## src/rtl/ice_tx_frame_arbiter.sv

```systemverilog
// Frame-atomic arbiter sharing one UART TX character channel among NUM_SRC frame sources.
// Define ICE_TX_ARB_NAK_PRIORITY_EN to give source 0 (NAK generator) strict priority.
module ice_tx_frame_arbiter #(
  parameter int unsigned NUM_SRC = 2,
  parameter int unsigned SRC_W   = 3,
  parameter int unsigned TIMEOUT = 1024
) (
  input  logic                 clk,
  input  logic                 rst,
  input  logic [8*NUM_SRC-1:0] src_char,
  input  logic [NUM_SRC-1:0]   src_valid,
  input  logic [NUM_SRC-1:0]   src_last,
  output logic [NUM_SRC-1:0]   src_ready,
  output logic [7:0]           tx_char,
  output logic                 tx_char_valid,
  input  logic                 tx_char_ready,
  output logic [NUM_SRC-1:0]   grant,
  output logic                 busy,
  output logic                 abort_pulse,
  output logic [SRC_W-1:0]     abort_id,
  output logic [15:0]          frame_count
);

  typedef enum logic [0:0] {StIdle, StActive} state_e;

  state_e             state_q, state_d;
  logic [SRC_W-1:0]   sel_q, sel_d;
  logic [NUM_SRC-1:0] grant_q, grant_d;
  logic [SRC_W-1:0]   rr_ptr_q, rr_ptr_d;
  logic [15:0]        wd_q, wd_d;
  logic               abort_pulse_q, abort_pulse_d;
  logic [SRC_W-1:0]   abort_id_q, abort_id_d;
  logic [15:0]        frame_count_q, frame_count_d;

  logic [7:0]         sel_char;
  logic               sel_valid;
  logic               sel_last;
  logic               xfer;
  logic [NUM_SRC-1:0] req_rr;
  logic               found;
  logic [SRC_W-1:0]   pick;
  logic [NUM_SRC-1:0] pick_oh;
  logic               wd_expired;

  assign busy = (state_q == StActive);

  // Mux of the owning source's lanes
  always_comb begin
    sel_char  = '0;
    sel_valid = 1'b0;
    sel_last  = 1'b0;
    for (int i = 0; i < NUM_SRC; i++) begin
      if (SRC_W'(i) == sel_q) begin
        sel_char  = src_char[8*i +: 8];
        sel_valid = src_valid[i];
        sel_last  = src_last[i];
      end
    end
  end

  assign tx_char       = busy ? sel_char : 8'h00;
  assign tx_char_valid = busy & sel_valid;
  assign src_ready     = busy ? (grant_q & {NUM_SRC{tx_char_ready}}) : '0;
  assign xfer          = tx_char_valid & tx_char_ready;

  // Round-robin search starting just above rr_ptr, wrapping modulo NUM_SRC
  always_comb begin
    int unsigned idx;
    idx     = 0;
    found   = 1'b0;
    pick    = '0;
    pick_oh = '0;
`ifdef ICE_TX_ARB_NAK_PRIORITY_EN
    req_rr = src_valid & ~NUM_SRC'(1);
    if (src_valid[0]) begin
      found      = 1'b1;
      pick_oh[0] = 1'b1;
    end
`else
    req_rr = src_valid;
`endif
    for (int unsigned k = 1; k <= NUM_SRC; k++) begin
      idx = (int'(rr_ptr_q) + k) % NUM_SRC;
      if (!found && req_rr[idx]) begin
        found        = 1'b1;
        pick         = SRC_W'(idx);
        pick_oh[idx] = 1'b1;
      end
    end
  end

  assign wd_expired = (TIMEOUT != 0) && (wd_q == 16'(TIMEOUT - 1));

  always_comb begin
    state_d       = state_q;
    sel_d         = sel_q;
    grant_d       = grant_q;
    rr_ptr_d      = rr_ptr_q;
    wd_d          = wd_q;
    abort_pulse_d = 1'b0;
    abort_id_d    = abort_id_q;
    frame_count_d = frame_count_q;
    unique case (state_q)
      StIdle: begin
        wd_d = '0;
        if (found) begin
          sel_d   = pick;
          grant_d = pick_oh;
          state_d = StActive;
        end
      end
      StActive: begin
        wd_d = xfer ? 16'd0 : wd_q + 16'd1;
        if (xfer && sel_last) begin
          state_d       = StIdle;
          grant_d       = '0;
          wd_d          = '0;
          frame_count_d = frame_count_q + 16'd1;
`ifdef ICE_TX_ARB_NAK_PRIORITY_EN
          if (sel_q != '0) rr_ptr_d = sel_q;
`else
          rr_ptr_d = sel_q;
`endif
        end else if (wd_expired && !xfer) begin
          state_d       = StIdle;
          grant_d       = '0;
          wd_d          = '0;
          abort_pulse_d = 1'b1;
          abort_id_d    = sel_q;
`ifdef ICE_TX_ARB_NAK_PRIORITY_EN
          if (sel_q != '0) rr_ptr_d = sel_q;
`else
          rr_ptr_d = sel_q;
`endif
        end
      end
      default: state_d = StIdle;
    endcase
  end

  always_ff @(posedge clk) begin
    if (rst) begin
      state_q       <= StIdle;
      sel_q         <= '0;
      grant_q       <= '0;
      rr_ptr_q      <= SRC_W'(NUM_SRC - 1);
      wd_q          <= '0;
      abort_pulse_q <= 1'b0;
      abort_id_q    <= '0;
      frame_count_q <= '0;
    end else begin
      state_q       <= state_d;
      sel_q         <= sel_d;
      grant_q       <= grant_d;
      rr_ptr_q      <= rr_ptr_d;
      wd_q          <= wd_d;
      abort_pulse_q <= abort_pulse_d;
      abort_id_q    <= abort_id_d;
      frame_count_q <= frame_count_d;
    end
  end

  assign grant       = grant_q;
  assign abort_pulse = abort_pulse_q;
  assign abort_id    = abort_id_q;
  assign frame_count = frame_count_q;

endmodule

```

## config.mk

```make
export PLATFORM = ihp-sg13g2
export DESIGN_NAME = ice_tx_frame_arbiter
export DESIGN_NICKNAME = d
export VERILOG_FILES = /design/src/rtl/ice_tx_frame_arbiter.sv
export SDC_FILE = /design/constraint.sdc
export NUM_CORES = 1
export LEC_CHECK = 0
export BUFFER_PORTS_ARGS = -buffer_cell sg13g2_buf_2
export CORE_MARGIN = 20
export CORE_UTILIZATION = 55
export CTS_CLUSTER_SIZE = 6
export DETAILED_ROUTE_END_ITERATION = 6
export MAX_ROUTING_LAYER = Metal4
export PLACE_DENSITY = 0.83
export SETUP_SLACK_MARGIN = 0.5
export SYNTH_ARGS = -nofsm -noshare
export SYNTH_HDL_FRONTEND = slang
export SYNTH_SLANG_ARGS = --single-unit
```

## constraint.sdc

```tcl
create_clock -name clk -period 3.6 [get_ports clk]
set_input_delay 0 -clock clk [delete_from_list [all_inputs] [get_ports clk]]
set_output_delay 0 -clock clk [all_outputs]
set_load 0.1 [all_outputs]
```

==> impl_metrics.env, run 1 <==
export IMPL_drc=0
export IMPL_synth_area_mm2=0.00376
export IMPL_critical_path_max_stage_delay_ns=0.34
export IMPL_yosysWarnings=1
export IMPL_grt_pass1_wl_mm=10.6
export IMPL_hold_viol=0
export IMPL_cts_sinks=39
export IMPL_grt_max_degree=9
export IMPL_wl_metal4_um=55
export IMPL_root_buffer="buf_4"
export IMPL_critical_path_buf_inv_count=1
export IMPL_hpwl_mm=5.28
export IMPL_fin_crit_sh_pct=45.4
export IMPL_drv_fanout=0
export IMPL_max_slew_margin_pct=86.1
export IMPL_cts_made_buffers=9
export IMPL_areaGrowthSynthToFinish_pct=24.0
export IMPL_reg2reg_from="sel_q[0]"
export IMPL_clock_skew_ns=0.00221
export IMPL_layout_common_cells="buf_2, dfrbpq_1, tiehi"
export IMPL_setup_ws_ns=1.96
export IMPL_drt_iter0_drc=65
export IMPL_core_mm2=0.00652
export IMPL_overflow=0
export IMPL_pre_cts_slack_ns=2.00
export IMPL_synth_ff_type="dfrbpq_1"
export IMPL_rows=21
export IMPL_clk_pin_slew_ns=0.04
export IMPL_leakage_nw=139
export IMPL_ff_latch_area_mm2=0.00191
export IMPL_worstMarginPinSlew_ns=0.350
export IMPL_start_kind="flop"
export IMPL_fin_nets=354
export IMPL_multi_input_area_mm2=0.00171
export IMPL_tapCellCount=0
export IMPL_topRoutingLayerUsed="Metal4"
export IMPL_clock_path_buffers=2
export IMPL_routedWlPerCell_um=19.7
export IMPL_cpMaxStageDelayCell="or4_1"
export IMPL_maxCapViolations=0
export IMPL_worstPathRequired_ns=3.70
export IMPL_finalWirelength_mm=6.50
export IMPL_crit_family="simple AND/OR/NAND/NOR gates"
export IMPL_clock_latency_ns=0.23
export IMPL_diodes=0
export IMPL_io_buffers=54
export IMPL_arrival_ns=1.74
export IMPL_ys_seq_area_share_pct=50.9
export IMPL_setup_worst_path_class="flop to flop"
export IMPL_synthCells=229
export IMPL_min_from="src_valid[0]"
export IMPL_hold_path_class="input port to flop"
export IMPL_cts_tree="done"
export IMPL_wl_metal2_mm=3.65
export IMPL_report_final_slew_viol_count=0
export IMPL_hold_slack_ns=0.0236
export IMPL_antenna_left=0
export IMPL_fill_cells=300
export IMPL_die_h_um=123
export IMPL_ys_ff_latch=39
export IMPL_htree_levels=3
export IMPL_yosys_cell_types_count=29
export IMPL_vias_per_cell=5.17
export IMPL_fmax_mhz=611
export IMPL_tns_ns=0
export IMPL_globalplace_congestion=0.694
export IMPL_gr_usage_all_layers_pct=8.65
export IMPL_setup_viol=0
export IMPL_cp_cell_sequence="buf_1 -> mux2_1 -> nand4_1 -> or4_1 -> or3_1 -> a21oi_1"
export IMPL_reg2reg_slack_ns=1.96
export IMPL_firstDrtPassIters=4
export IMPL_cp_startpoint="sel_q[0]"
export IMPL_p_per_area_mw_per_mm2=186
export IMPL_io_pins=57
export IMPL_outcome="completed"
export IMPL_start_util_pct=57.6
export IMPL_ir_worst_vdd_v=0.00115
export IMPL_min_period_ns=1.64
export IMPL_final_common_cell="buf_2"
export IMPL_vias=1706
export IMPL_postCtsSetupRepairBufs=0
export IMPL_die_width_um=123
export IMPL_synth_avg_cell_area_um2=16.4
export IMPL_drive_gt1_share_pct=19.7
export IMPL_crit_fanout=8
export IMPL_cp_end_kind="flop"
export IMPL_metal3_length_mm=2.80
export IMPL_first_global_vias=1785
export IMPL_grt_setup_unrepaired="false"
export IMPL_die_area_mm2=0.0150
export IMPL_antenna_found_initial=0
cells in the mapped netlist (6+ instances only):
master,n,share of area [%]
dfrbpq_1,39,51
nor2_1,34,6.6
nand2_1,22,4.3
xnor2_1,15,5.8
a21oi_1,13,3.1
xor2_1,12,4.6
nand2b_1,11,2.7
buf_1,9,1.7
inv_1,9,1.3
nand3_1,9,2.2
nand4_1,8,2.3
nor3_1,6,1.4
o21ai_1,6,1.4
kinds of logic (layout without fill, tap and decap cells):
| family | count (synthesis) | count (layout) | share of synthesized area, % |
|---|---|---|---|
| other | 2 | 41 | 0.386 |
| buffers and inverters | 19 | 81 | 3.29 |
| DFF | 39 | 39 | 50.9 |
| AOI/OAI and AO/OA | 22 | 22 | 5.55 |
| and+or+nand+nor | 116 | 116 | 27.5 |
| xor gates and xnor gates | 27 | 27 | 10.4 |
| muxes | 4 | 4 | 1.93 |
layer usage:
layer | vias up | GRT usage (%)
Metal5 | - | -
Metal4 | 0 | 0
Metal3 | 14 | 9.52
Metal2 | 737 | 16.1
Metal1 | 955 | -
worst min-delay path, stage by stage:
cell and delay [ns]:
buf_2 0.08, a22oi_1 0.07, o21ai_1 0.06
report_power, final:
part | internal, W | total [W] | switching [W]
Combinational | 0.0000219 | 0.0000869 | 0.0000650
Clock | 0.0000923 | 0.000186 | 0.0000937
Sequential | 0.000589 | 0.000592 | 0.00000361
flip-flops by register name, summed over array words and instances (netlist names):
name         count
abort_id         1
busy             1
wd_q            16
rr_ptr_q         1
abort_pulse      1
sel_q            1
frame_count     16
grant            2
path summary, 6_finish.rpt:
path / endpoint / cells past startpoint
setup / recovery: frame_count[14] / 6
hold / removal: grant[0] / 3
setup reg to reg: frame_count[14] / 6
hold reg to reg: frame_count[15] / 2
cell type report:
class,instances,share of cell area [%]
multi-input cells,169,36.7
tie cells,41,6.39
repair buffers,62,12.0
flip-flops and latches,39,41.0
clock inverters,1,0.117
inverters,9,1.05
clock buffers,9,2.80
metrics by stage:
step | cell area (µm²) | instances | total power (W) | util, %
3_5_place_dp | 4510 | 319 | 0.000685 | 69.1
3_3_place_gp | 4510 | 319 | 0.000684 | 69.1
4_1_cts | 4660 | 330 | 0.000869 | 71.5
6_report | 4660 | 330 | 0.000865 | 71.5
2_1_floorplan | 4040 | 268 | 0.000663 | -
5_1_grt | 4660 | 330 | 0.000894 | 71.5
repair_timing:
item                                   in CTS  in global routing
hold buffers                                1                  0
gates resized for setup                     0                  0
endpoints found under the hold margin       1                  0
Note: power is estimated with default switching activity, not from simulation.
==> inputs of run 2 (changes only) <==
--- a/config.mk
+++ b/config.mk
@@ -7,11 +7,11 @@
 export LEC_CHECK = 0
 export BUFFER_PORTS_ARGS = -buffer_cell sg13g2_buf_2
 export CORE_MARGIN = 20
-export CORE_UTILIZATION = 55
+export CORE_UTILIZATION = 48
 export CTS_CLUSTER_SIZE = 6
 export DETAILED_ROUTE_END_ITERATION = 6
 export MAX_ROUTING_LAYER = Metal4
-export PLACE_DENSITY = 0.83
+export PLACE_DENSITY = 0.77
 export SETUP_SLACK_MARGIN = 0.5
 export SYNTH_ARGS = -nofsm -noshare
 export SYNTH_HDL_FRONTEND = slang
==> constraint.sdc (replaced) <==
create_clock -name clk -period 1.5 [get_ports clk]
set_input_delay 0 -clock clk [delete_from_list [all_inputs] [get_ports clk]]
set_output_delay 0 -clock clk [all_outputs]
set_load 0.1 [all_outputs]
==> run 2 against run 1 <==
Register-to-register slack worse by 1.7 ns. Fmax up 36%. Worst hold slack gained 0.013 ns. Sequential cell count unchanged. Design area is 19% higher. Routed wire length rose by 29%. Sequential share of layout area fell by 6.0 points. Utilization grew 4.4 points. Clock skew grew 0.0060 ns. Sequential power is 140% higher. Clock-buffer cell count is 6 higher. Critical endpoint is now frame_count[15]. Critical path type unchanged. Largest cell class unchanged.
==> impl_metrics.env, run 2 (same netlist as run 1, synthesis figures left out) <==
export IMPL_outcome="completed"
export IMPL_cp_end_kind="flop"
export IMPL_grt_pass1_wl_mm=12.6
export IMPL_hold_viol=0
export IMPL_clock_latency_ns=0.23
export IMPL_gr_usage_all_layers_pct=9.74
export IMPL_r2r_end="frame_count[15]"
export IMPL_drc=0
export IMPL_grt_max_degree=9
export IMPL_worstPathRequired_ns=1.60
export IMPL_topRoutingLayerUsed="Metal4"
export IMPL_diodes=0
export IMPL_core_mm2=0.00730
export IMPL_io_buffers=54
export IMPL_io_pins=57
export IMPL_antenna_found_initial=0
export IMPL_fin_nets=405
export IMPL_layout_common_cells="buf_2, buf_1, tiehi"
export IMPL_leakage_nw=152
export IMPL_start_util_pct=51.4
export IMPL_stdcell_count=387
export IMPL_cts_made_buffers=9
export IMPL_min_path_cells=3
export IMPL_tapCellCount=0
export IMPL_crit_fanout=5
export IMPL_die_width_um=128
export IMPL_r2r_cells=6
export IMPL_cts_tree="done"
export IMPL_htree_levels=3
export IMPL_worstMarginPinSlew_ns=0.228
export IMPL_hpwl_mm=5.69
export IMPL_final_common_cell="buf_2"
export IMPL_report_final_slew_viol_count=0
export IMPL_die_h_um=128
export IMPL_reg2reg_slack_ns=0.29
export IMPL_whs_endpoint="grant[0]"
export IMPL_max_slew_margin_pct=90.9
export IMPL_antenna_left=0
export IMPL_maxCapViolations=0
export IMPL_dp_cells=326
export IMPL_arrival_ns=1.31
export IMPL_drt_iter0_drc=130
export IMPL_overflow=0
export IMPL_vias_per_cell=5.16
export IMPL_clk_pin_slew_ns=0.05
export IMPL_ir_worst_vdd_v=0.00477
export IMPL_clock_skew_ns=0.00823
export IMPL_firstDrtPassIters=4
export IMPL_tns_ns=0
export IMPL_fill_cells=306
export IMPL_rows=22
export IMPL_clock_path_buffers=2
export IMPL_p_per_area_mw_per_mm2=402
export IMPL_fmax_mhz=829
export IMPL_reg2reg_from="sel_q[0]"
export IMPL_root_buffer="buf_4"
export IMPL_vias=1997
export IMPL_globalplace_congestion=0.642
export IMPL_start_kind="flop"
export IMPL_fin_crit_sh_pct=80.4
export IMPL_grt_setup_unrepaired="true"
export IMPL_wl_metal4_um=318
export IMPL_metal3_length_mm=2.99
export IMPL_setup_viol=0
export IMPL_min_period_ns=1.21
export IMPL_routedWlPerCell_um=21.6
export IMPL_cts_sinks=39
export IMPL_power_w=0.00223
export IMPL_hold_path_class="input port to flop"
export IMPL_die_area_mm2=0.0165
export IMPL_first_global_vias=1944
export IMPL_cp_startpoint="sel_q[0]"
export IMPL_areaGrowthSynthToFinish_pct=47.6
export IMPL_setup_worst_path_class="flop to flop"
export IMPL_wl_metal2_mm=5.06
export IMPL_drv_fanout=0
export IMPL_min_from="src_valid[0]"
export IMPL_finalWirelength_mm=8.36
export IMPL_drive_gt1_share_pct=34.6
==> run 2: cell types whose count changed in the layout (fill, tap and decap cells not counted), sizes merged <==
cell / previous run / this run
buf: 70 / 127
==> run 2: per-stage QoR <==
stage / worst slack (ns) / util, % / cell area, µm² / hold slack [ns]
6_report: 0.294 / 75.9 / 5540 / 0.0366
3_3_place_gp: 0.268 / 63.2 / 4620 / 0.170
4_1_cts: 0.325 / 72.0 / 5260 / 0.0212
5_1_grt: 0.215 / 75.9 / 5540 / 0.0464
2_1_floorplan: 0.101 / - / 4110 / 0.140
3_5_place_dp: 0.251 / 63.2 / 4620 / 0.169
==> run 2: how the worst max path moves through the flow <==
| stage | cells after the start | slack [ns] | to |
|---|---|---|---|
| 2_1_floorplan | 6 | 0.10 | frame_count[14] |
| 5_1_grt | 6 | 0.22 | frame_count[15] |
| 4_1_cts | 5 | 0.32 | frame_count[14] |
| 3_3_place_gp | 6 | 0.27 | wd_q[0] |
| 6_report | 6 | 0.29 | frame_count[15] |
| 3_5_place_dp | 5 | 0.25 | frame_count[14] |
==> run 2: layout make-up <==
type / count / area [µm²] / share of cell area, %
multi-input combinational: 169 / 1870 / 33.8
tie: 41 / 298 / 5.37
sequential: 39 / 1940 / 35.0
inverter: 9 / 50.8 / 0.916
timing repair buffer: 113 / 1200 / 21.7
clock inverter: 1 / 5.44 / 0.0982
clock buffer: 15 / 174 / 3.14
==> run 2: critical path: stages, from the launching register on <==
cell and delay, ns:
dfrbpq_2 0.21, mux2_1 0.16, nand4_1 0.14, or4_1 0.30
buf_1 0.10, o21ai_1 0.09, a21oi_1 0.08
==> run 2: routing by layer <==
metal | GRT usage (%) | vias to the layer above
Metal1 | - | 1070
Metal2 | 20.9 | 870
Metal3 | 8.65 | 57
Metal4 | 0 | 0
Metal5 | - | -
==> run 2: what timing repair did <==
action,4_1_cts,5_1_grt
endpoints found under the setup margin,45,47
pin swaps,26,24
gates resized for setup,46,29
setup buffers,26,18
gates cloned,0,0
hold buffers,1,0
endpoints found under the hold margin,1,0
==> run 2: report_power, final <==
| part | switching, W | internal, W | total, W |
|---|---|---|---|
| Sequential | 0.00000618 | 0.00142 | 0.00142 |
| Clock | 0.000254 | 0.000267 | 0.000521 |
| Combinational | 0.000184 | 0.000103 | 0.000287 |
